**src/rtl/hazard_scoreboard.sv**
```systemverilog
// Register-hazard scoreboard: tracks in-flight writers per stage and raises stall/forwarding selects.
// Optional macro FORWARDING_EN enables youngest-stage forwarding with load-use stalls only.
module hazard_scoreboard #(
  parameter int NREGS = 16,
  parameter int DEPTH = 3,
  parameter int CNT_W = 16,
  localparam int REG_W  = (NREGS > 1) ? $clog2(NREGS) : 1,
  localparam int FSEL_W = $clog2(DEPTH + 1)
) (
  input  logic              clk,
  input  logic              rst,
  input  logic              issue_valid,
  input  logic              issue_wb_en,
  input  logic [REG_W-1:0]  issue_dest,
  input  logic              issue_is_load,
  input  logic [REG_W-1:0]  src1,
  input  logic [REG_W-1:0]  src2,
  input  logic              src1_en,
  input  logic              src2_en,
  input  logic              flush,
  output logic              hazard,
  output logic [FSEL_W-1:0] fwd_sel1,
  output logic [FSEL_W-1:0] fwd_sel2,
  output logic [CNT_W-1:0]  stall_cnt
);

  function automatic logic [CNT_W-1:0] sat_inc(input logic [CNT_W-1:0] v);
    return (&v) ? v : v + 1'b1;
  endfunction

  logic [DEPTH-1:0] sb_vld;
  logic [DEPTH-1:0] sb_load;
  logic [REG_W-1:0] sb_dest [DEPTH];
  logic [DEPTH-1:0] m1, m2;
  logic             raw;
  logic             load_en;

  always_comb begin
    m1 = '0;
    m2 = '0;
    for (int k = 0; k < DEPTH; k++) begin
      m1[k] = src1_en && sb_vld[k] && (sb_dest[k] == src1);
      m2[k] = src2_en && sb_vld[k] && (sb_dest[k] == src2);
    end
  end

`ifdef FORWARDING_EN
  // Only a load still in EXE cannot be forwarded in time.
  assign raw = (m1[0] | m2[0]) & sb_load[0];

  // Scan oldest to youngest so the youngest match overwrites.
  always_comb begin
    fwd_sel1 = '0;
    fwd_sel2 = '0;
    for (int k = DEPTH - 1; k >= 0; k--) begin
      if (m1[k]) fwd_sel1 = FSEL_W'(k + 1);
      if (m2[k]) fwd_sel2 = FSEL_W'(k + 1);
    end
  end
`else
  logic unused_load;
  assign unused_load = ^sb_load;
  assign raw         = |(m1 | m2);
  assign fwd_sel1    = '0;
  assign fwd_sel2    = '0;
`endif

  assign hazard  = issue_valid && !flush && raw;
  assign load_en = issue_valid && issue_wb_en && !hazard && !flush;

  // Stage 0 takes the issuing writer or a bubble; later stages always shift.
  always_ff @(posedge clk) begin
    if (rst) begin
      sb_vld    <= '0;
      sb_load   <= '0;
      stall_cnt <= '0;
      for (int k = 0; k < DEPTH; k++) sb_dest[k] <= '0;
    end else begin
      sb_vld[0]  <= load_en;
      sb_load[0] <= load_en && issue_is_load;
      sb_dest[0] <= load_en ? issue_dest : '0;
      for (int k = 1; k < DEPTH; k++) begin
        sb_vld[k]  <= sb_vld[k-1];
        sb_load[k] <= sb_load[k-1];
        sb_dest[k] <= sb_dest[k-1];
      end
      if (hazard) stall_cnt <= sat_inc(stall_cnt);
    end
  end

endmodule

```
**config.mk**
```make
export PLATFORM = ihp-sg13g2
export DESIGN_NAME = hazard_scoreboard
export DESIGN_NICKNAME = d
export VERILOG_FILES = /design/src/rtl/hazard_scoreboard.sv
export SDC_FILE = /design/constraint.sdc
export NUM_CORES = 1
export LEC_CHECK = 0
export ABC_CLOCK_PERIOD_IN_PS = 3470
export BUFFER_PORTS_ARGS = -buffer_cell sg13g2_buf_4
export CORE_MARGIN = 25
export CORE_UTILIZATION = 45
export CTS_CLUSTER_DIAMETER = 50
export DETAILED_ROUTE_END_ITERATION = 12
export HOLD_SLACK_MARGIN = 0.12
export PLACE_DENSITY_LB_ADDON = 0.15
export SYNTH_ARGS = -nofsm -noshare
export SYNTH_HDL_FRONTEND = slang
export SYNTH_SLANG_ARGS = --single-unit
```
**constraint.sdc**
```tcl
create_clock -name clk -period 3.47 [get_ports clk]
set_input_delay 0 -clock clk [delete_from_list [all_inputs] [get_ports clk]]
set_output_delay 0 -clock clk [all_outputs]
set_load 0.01 [all_outputs]
```
==> results of run 1 <==
cells in the final DEF (no fill, tap or decap), types with 10 or more instances in the layout:
cell type      Yosys  layout
buf_4              1      44
dfrbpq_1          31      31
tiehi              1      31
xor2_1            18      18
nor2b_1           16      16
nor3_1            12      12
nor2_1            12      12
dlygate4sd3_1      0      12
inv_1             10      11
o21ai_1           10      10
routing by layer:
layer,GRT usage,up-vias,part of all wire
Metal1,-,779,-
Metal5,0,-,0
Metal2,0.122,512,0.56
Metal3,0.0769,12,0.43
Metal4,0,0,0.0097
report_power, final:
part / switching [uW] / total [uW] / internal (uW)
combinational: 19.8 / 43.7 / 23.8
clock: 78.9 / 174 / 95.3
sequential: 1.18 / 487 / 485
per-stage QoR:
stage | instances | utilization | instance area [um2] | setup WS, ns
final | 269 | 0.629 | 4170 | 1.78
after global routing | 269 | 0.629 | 4170 | 1.59
after CTS | 269 | 0.629 | 4170 | 1.75
after detailed placement | 247 | 0.579 | 3840 | 1.88
after global placement | 247 | 0.579 | 3840 | 1.86
after floorplan | 215 | - | 3420 | 2.15
layout make-up:
| class | count | area, um2 |
|---|---|---|
| clock buffers | 9 | 131 |
| flip-flops and latches | 31 | 1520 |
| tie cells | 35 | 254 |
| inverters | 10 | 54.4 |
| clock inverters | 1 | 5.44 |
| fillers | 343 | 2460 |
| repair buffers | 54 | 755 |
| multi-input cells | 129 | 1460 |
worst max-delay path: stages (launching register included):
cell and delay (ns):
dfrbpq_1 0.22, xor2_1 0.14, nor3_1 0.05, nand4_1 0.05, nand4_1 0.18, nor2_1 0.21
and4_1 0.26, and2_1 0.11, dlygate4sd3_1 0.36
path summary, 6_finish.rpt:
| path | start | to | cells past startpoint |
|---|---|---|---|
| setup / recovery | sb_dest[0][3] | sb_dest[0][3] | 8 |
| hold / removal | issue_valid | stall_cnt[14] | 5 |
| setup reg to reg | sb_dest[0][3] | sb_dest[0][3] | 8 |
| hold reg to reg | sb_vld[0] | sb_vld[1] | 1 |
timing repair:
item,4_1_cts,5_1_grt
hold endpoints to repair,13,0
hold buffers,12,0
setup buffers,0,0
gates resized for setup,0,0
setup endpoints to repair,0,0
kinds of logic after synthesis:
family / Yosys count / share of synthesized area
AOI/OAI and AO/OA: 19 / 0.0645
xor gates and xnor gates: 25 / 0.114
buffers and inverters: 20 / 0.0599
DFF: 31 / 0.478
muxes: 6 / 0.0342
other: 2 / 0.00457
and+or+nand+nor: 79 / 0.245
state kept, by name, summed over array words and instances, names as in the netlist:
register	flops
stall_cnt	16
sb_dest	12
sb_vld	3
==> impl_metrics.json, run 1 <==
{
  "hpwlAfterDp_um": 4620,
  "netlist_top_cells_area": "dfrbpq_1 (48%), xor2_1 (8.2%), nor2b_1 (4.6%), mux2_1 (3.4%), nor3_1 (3.4%)",
  "syn_avg_cell_area_um2": 17.5,
  "status": "complete, no violations",
  "cp-start-kind": "flop",
  "viasPerCell": 4.84,
  "cp_max_fo": 5,
  "fp-row-count": 21,
  "metal4WireLength_um": 54,
  "peakVddDrop_mv": 1.01,
  "synth-main-ff-cell": "dfrbpq_1",
  "start_util": 0.479,
  "finalNetCount": 290,
  "min_path_type": "primary input to flop",
  "hold_violations": 0,
  "grt_overflow": 0,
  "syn_inst": 182,
  "worst_pin_slew_ns": 0.282,
  "yosys.cell_types.count": 31,
  "io_buffers": 35,
  "cts_tree": "done",
  "ys_ff_latch": 31,
  "wire_per_inst_um": 20.8,
  "fmax_mhz": 592,
  "clk_pin_slew_worst_paths_ns": 0.03,
  "setup_viol": 0,
  "synth_area_mm2": 0.00318,
  "root_buffer": "buf_4",
  "wl_metal2_um": 3140,
  "drc": 0,
  "numCtsBuffers": 9,
  "total_leakage_power_uw": 0.178,
  "hold_ws_ns": 0.133,
  "rsz0062_at_grt": "false",
  "taps": 0,
  "cap_violations": 0,
  "drv_slew": 0,
  "p_total_uw": 705,
  "drive_above_1_share": 0.216,
  "diodes": 0,
  "ys_seq_area_frac": 0.478,
  "finalCritPeriodShare": 0.487,
  "grt_antenna_before_repair": 0,
  "synth_top_area_cell": "dfrbpq_1",
  "r2r_slack_ns": 1.78,
  "clock_latency_ns": 0.22,
  "first_iter_violations": 61,
  "synth.top_cell.area_share": 0.478,
  "grt_pass1_vias": 1478,
  "coreArea_mm2": 0.00663,
  "yosysWarnings": 2,
  "first_pass_iters": 4,
  "fp.dieW_um": 134,
  "worstPathArrival_ns": 1.79,
  "setup_tns_ns": 0,
  "cts.path.max_buffers": 2,
  "grt.total_usage": 0.0484,
  "synth_most_common_cell": "dfrbpq_1",
  "die_h_um": 134,
  "syn2layout_area_growth_pct": 31.3,
  "via_count": 1303,
  "grt_start_max_net_pins": 9,
  "num_io_pins": 41,
  "endpoint_kind": "flop",
  "fanout_violations": 0,
  "power_density_mw_per_mm2": 169,
  "required_ns": 3.57,
  "finalClockSkew_ns": 0.00362,
  "cts.sinks": 31,
  "gp_congestion": 0.496,
  "wl_metal3_um": 2390,
  "drt-total-wl_um": 5590,
  "synth_common_cells": "dfrbpq_1 (31), xor2_1 (18), nor2b_1 (16), nor2_1 (12), nor3_1 (12)",
  "die_area_mm2": 0.0180,
  "layout_min_cycle_time_ns": 1.69,
  "worstSetupPathType": "flop to flop",
  "drtAntennaViolNets": 0,
  "worst_slew_margin_rel": 0.888,
  "grt_pass1_wl_um": 9450,
  "cts_max_level": 3
}
(Power assumes the default switching activity.)
==> run 2, diff against run 1 <==
Settings changed: ABC_CLOCK_PERIOD_IN_PS 3470 to 1500.
Clock period 3.47 ns to 1.5 ns, I/O delays scaled along.
==> run 2 against run 1 <==
Net effect: clock skew about the same; critical path depth grew 1; fmax is 22% higher; register-to-register slack lost 1.7 ns; highest routed layer unchanged; first-iteration DRC count is 28% lower; combinational power grew 130%; flip-flop and latch count stayed put; largest cell class unchanged; wire length grew 1.5%; count of clock-buffer cells in the layout unchanged; non-clock buffer count is 8 higher; sequential share of layout area down 0.38 points.
==> impl_metrics.json, run 2 (synthesized netlist as in run 1, its figures left out) <==
{
  "status": "complete, no violations",
  "utilization": 0.636,
  "cap_violations": 0,
  "p_total_uw": 1640,
  "first_iter_violations": 44,
  "clk_pin_slew_worst_paths_ns": 0.04,
  "die_area_mm2": 0.0180,
  "fmax_mhz": 722,
  "switching_share": 0.146,
  "start_util": 0.479,
  "layout_min_cycle_time_ns": 1.39,
  "drive_above_1_share": 0.220,
  "regMostFlops": "stall_cnt",
  "worst_slack_ns": 0.115,
  "p_int_uw": 1400,
  "drc": 0,
  "endpoint_kind": "flop",
  "cts_max_level": 3,
  "required_ns": 1.60,
  "worstPathArrival_ns": 1.49,
  "largest_registers": "stall_cnt: 16 flops, sb_dest: 12 flops, sb_vld: 3 flops",
  "cts_tree": "done",
  "worst_slew_margin_rel": 0.918,
  "viasPerCell": 4.76,
  "rsz0062_at_grt": "true",
  "taps": 0,
  "finalNetCount": 298,
  "die_h_um": 134,
  "largest_reg_flops": 16,
  "grt_antenna_before_repair": 0,
  "finalClockSkew_ns": 0.00375,
  "setup_viol": 0,
  "cp_max_fo": 7,
  "min_path_type": "primary input to flop",
  "placed_area_mm2": 0.00394,
  "io_buffers": 35,
  "final_common_cell": "buf_4",
  "fillers": 356,
  "seqPwrFrac": 0.688,
  "regArea_mm2": 0.00152,
  "p_comb_frac": 0.061,
  "numCtsBuffers": 9,
  "p_sw_uw": 238,
  "drv_slew": 0,
  "drtAntennaViolNets": 0,
  "drt-total-wl_um": 5680,
  "syn2layout_area_growth_pct": 32.6,
  "worst_pin_slew_ns": 0.206,
  "fp-row-count": 21,
  "cp-start-kind": "flop",
  "clock_latency_ns": 0.22,
  "cts.path.max_buffers": 2,
  "num_io_pins": 41,
  "multi_input_area_mm2": 0.00146,
  "gp_congestion": 0.518,
  "coreArea_mm2": 0.00663,
  "hold_violations": 0,
  "post-place-ws_ns": 0.115,
  "grt_start_max_net_pins": 9,
  "first_pass_iters": 4,
  "via_count": 1318,
  "power_density_mw_per_mm2": 388,
  "hpwlAfterDp_um": 4670,
  "total_leakage_power_uw": 0.172,
  "wire_per_inst_um": 20.5,
  "grt_pass1_vias": 1428,
  "worstSetupPathType": "flop to flop",
  "peakVddDrop_mv": 4.90,
  "grt_pass1_wl_um": 8750,
  "grt_overflow": 0,
  "fp.dieW_um": 134,
  "finalCritPeriodShare": 0.924,
  "wl_metal3_um": 2460,
  "fin_area_mm2": 0.00422,
  "cts.sinks": 31,
  "grt.total_usage": 0.0461,
  "root_buffer": "buf_4",
  "fanout_violations": 0,
  "clock_power_share": 0.251,
  "diodes": 0,
  "metal4WireLength_um": 73,
  "final_cell_mix": "buf_4 (44), dfrbpq_1 (31), tiehi (31), xor2_1 (18), buf_1 (17)",
  "wl_metal2_um": 3140
}
==> run 2: power groups by stage <==
stage	Clock [uW]	Combinational, uW	Sequential, uW
6_report	410	100	1130
3_5_place_dp	0	85.5	1140
5_1_grt	464	111	1120
4_1_cts	426	98.5	1130
3_3_place_gp	0	85.0	1140
2_1_floorplan	0	47.4	1140
==> run 2: final timing paths <==
check | startpoint | to | slack [ns] | cells after the start
max | stall_cnt[11] | stall_cnt[1] | 0.11 | 9
min | issue_valid | stall_cnt[14] | 0.13 | 5
max reg2reg | stall_cnt[11] | stall_cnt[1] | 0.11 | 9
min reg2reg | sb_vld[1] | sb_vld[2] | 0.29 | 1
==> run 2: layer usage <==
| metal | share of wire | track usage | vias to the layer above |
|---|---|---|---|
| Metal5 | 0 | 0 | - |
| Metal4 | 0.013 | 0.000773 | 0 |
| Metal3 | 0.43 | 0.0730 | 14 |
| Metal2 | 0.55 | 0.116 | 511 |
| Metal1 | - | - | 793 |
==> run 2: critical path, cell delays in order (launching register included) <==
cell and delay (ns):
dfrbpq_1 0.21, and4_2 0.20, and4_1 0.19, and3_1 0.15, nor2_1 0.04, o21ai_1 0.07, buf_1 0.16, buf_8 0.10
or3_2 0.08, a21oi_2 0.05
==> run 2: layout make-up <==
type | count | share of cell area
sequential | 31 | 0.360
multi-input combinational | 129 | 0.346
timing repair buffer | 62 | 0.188
tie | 35 | 0.0602
clock buffer | 9 | 0.0310
inverter | 10 | 0.0129
clock inverter | 1 | 0.00129
==> run 2: what timing repair did <==
| item | 4_1_cts | 5_1_grt |
|---|---|---|
| gates resized for setup | 0 | 1 |
| hold buffers | 8 | 0 |
| endpoints found under the setup margin | 0 | 6 |
| hold endpoints to repair | 12 | 0 |
| setup buffers | 0 | 1 |
==> run 2: stage by stage <==
stage / instances / TNS (ns) / hold WS, ns
6_report: 277 / 0 / 0.128
5_1_grt: 277 / -0.0489 / 0.143
4_1_cts: 276 / 0 / 0.120
3_5_place_dp: 258 / 0 / 0.151
3_3_place_gp: 258 / 0 / 0.150
2_1_floorplan: 215 / 0 / 0.0865
==> run 3, diff against run 2 <==
--- a/config.mk
+++ b/config.mk
@@ -14,4 +14,6 @@
 export HOLD_SLACK_MARGIN = 0.12
 export PLACE_DENSITY_LB_ADDON = 0.15
+export REMOVE_ABC_BUFFERS = 1
+export SLEW_MARGIN = 20
 export SYNTH_ARGS = -nofsm -noshare
 export SYNTH_HDL_FRONTEND = slang
==> constraint.sdc (replaced) <==
create_clock -name clk -period 1.5 [get_ports clk]
set_input_delay 0 -clock clk [delete_from_list [all_inputs] [get_ports clk]]
set_output_delay 0 -clock clk [all_outputs]
set_load 0.1 [all_outputs]
==> run 3 against run 2 <==
Net effect: utilization grew 0.74 points; first-iteration DRC count rose by 43%; cell area is 1.2% higher; die area unchanged; critical endpoint is now stall_cnt[12]; largest cell class unchanged; register-to-register slack about the same.
==> impl_metrics.json, run 3 (synthesized netlist as in run 1, its figures left out) <==
{
  "status": "complete, no violations",
  "viasPerCell": 4.97,
  "finalCritPeriodShare": 0.915,
  "first_pass_iters": 4,
  "drive_above_1_share": 0.237,
  "cap_violations": 0,
  "cts_tree": "done",
  "worstPathArrival_ns": 1.48,
  "die_h_um": 134,
  "final_common_cell": "buf_4",
  "diodes": 0,
  "start_util": 0.479,
  "placed_cells": 259,
  "cp-start-kind": "flop",
  "grt_start_max_net_pins": 9,
  "power_density_mw_per_mm2": 388,
  "rsz0062_at_grt": "false",
  "clock_latency_ns": 0.22,
  "cp_max_fo": 8,
  "worstSetupPathType": "flop to flop",
  "fin_cells": 279,
  "numCtsBuffers": 9,
  "drtAntennaViolNets": 0,
  "final_cell_mix": "buf_4 (43), dfrbpq_1 (31), tiehi (31), xor2_1 (18), buf_1 (18)",
  "first_iter_violations": 63,
  "largest_reg_flops": 16,
  "setup_viol": 0,
  "taps": 0,
  "wire_per_inst_um": 21.1,
  "layout_min_cycle_time_ns": 1.37,
  "fmax_mhz": 729,
  "grt_pass1_wl_um": 9370,
  "worst_slew_margin_rel": 0.908,
  "required_ns": 1.60,
  "largest_registers": "stall_cnt: 16 flops, sb_dest: 12 flops, sb_vld: 3 flops",
  "metal4WireLength_um": 98,
  "grt_antenna_before_repair": 0,
  "finalNetCount": 300,
  "wl_metal2_um": 3380,
  "drt-total-wl_um": 5880,
  "num_io_pins": 41,
  "drc": 0,
  "fillers": 353,
  "hpwlAfterDp_um": 4720,
  "peakVddDrop_mv": 2.99,
  "die_area_mm2": 0.0180,
  "cts.path.max_buffers": 2,
  "r2r_slack_ns": 0.13,
  "cpMaxStageDelayCell": "dfrbpq_1",
  "total_leakage_power_uw": 0.171,
  "syn2layout_area_growth_pct": 34.2,
  "fp.dieW_um": 134,
  "grt_overflow": 0,
  "cts.sinks": 31,
  "regMostFlops": "stall_cnt",
  "endpoint_kind": "flop",
  "min-delay-start": "src1_en",
  "cts_max_level": 3,
  "cp-startpoint": "sb_dest[0][10]",
  "wl_metal3_um": 2400,
  "root_buffer": "buf_4",
  "fanout_violations": 0,
  "grt.total_usage": 0.0481,
  "drv_slew": 0,
  "clk_pin_slew_worst_paths_ns": 0.04,
  "path_cells": "xor2_1 -> nor3_1 -> nand4_1 -> nand4_1 -> o21ai_1 -> buf_8 -> nor3_1 -> mux2_1",
  "via_count": 1388,
  "worst_pin_slew_ns": 0.232,
  "hold_ws_ns": 0.248,
  "critical_path.max_stage_delay_ns": 0.19,
  "min_path_type": "primary input to flop",
  "coreArea_mm2": 0.00663,
  "grt_pass1_vias": 1485,
  "gp_congestion": 0.498,
  "io_buffers": 35,
  "finalClockSkew_ns": 0.00623,
  "utilization": 0.643,
  "hold_violations": 0,
  "fp-row-count": 21,
  "worstReg2RegStart": "sb_dest[0][10]"
}
[run 3: cell count changes in the layout (fill, tap and decap cells not counted), sizes merged]
cell / delta
buf: +2
[run 3: path summary, 6_finish.rpt]
check / to / cells past startpoint
setup / recovery: stall_cnt[12] / 8
setup reg to reg: stall_cnt[12] / 8
hold reg to reg: sb_vld[1] / 1
hold / removal: stall_cnt[5] / 6
[run 3: what timing repair did]
| action | 4_1_cts | 5_1_grt |
|---|---|---|
| setup endpoints to repair | 2 | 8 |
| gates resized for setup | 0 | 8 |
| hold buffers | 8 | 0 |
| cloned | 0 | 0 |
| endpoints found under the hold margin | 11 | 0 |
| pin swaps | 1 | 2 |
| setup buffers | 2 | 0 |
[run 3: report_power, final]
part | switching (uW) | internal (uW) | total [uW]
sequential | 2.56 | 1120 | 1130
clock | 190 | 221 | 411
combinational | 64.1 | 54.5 | 119
total | 257 | 1400 | 1650
[run 3: through the flow]
stage	power, uW	instance area [um2]	setup slack (ns)	TNS [ns]
floorplan	1190	3280	-0.347	-4.62
global placement	1240	3940	0.0664	0
detailed placement	1240	3940	0.0313	0
CTS	1670	4230	0.0578	0
global route	1720	4270	0.00577	0
finish	1650	4270	0.128	0
[run 3: worst max-delay path: cells and delay by family, from the launching register on]
| kind | cells | cell delay (ns) |
|---|---|---|
| simple gates | 4 | 0.48 |
| flops | 1 | 0.19 |
| mux | 1 | 0.18 |
| compound gates | 1 | 0.16 |
| buf+inv | 1 | 0.13 |
| xor+xnor | 1 | 0.11 |
[run 3: area by class of cell]
class | count | area [um2] | area share
tie cells | 35 | 254 | 0.0595
clock inverters | 1 | 5.44 | 0.00128
repair buffers | 64 | 820 | 0.192
flip-flops and latches | 31 | 1520 | 0.356
multi-input cells | 129 | 1480 | 0.348
clock buffers | 9 | 131 | 0.0306
inverters | 10 | 54.4 | 0.0128
[run 3: routing by layer]
layer	track usage	part of all wire
Metal5	0	0
Metal4	0	0.017
Metal3	0.0724	0.41
Metal2	0.126	0.57
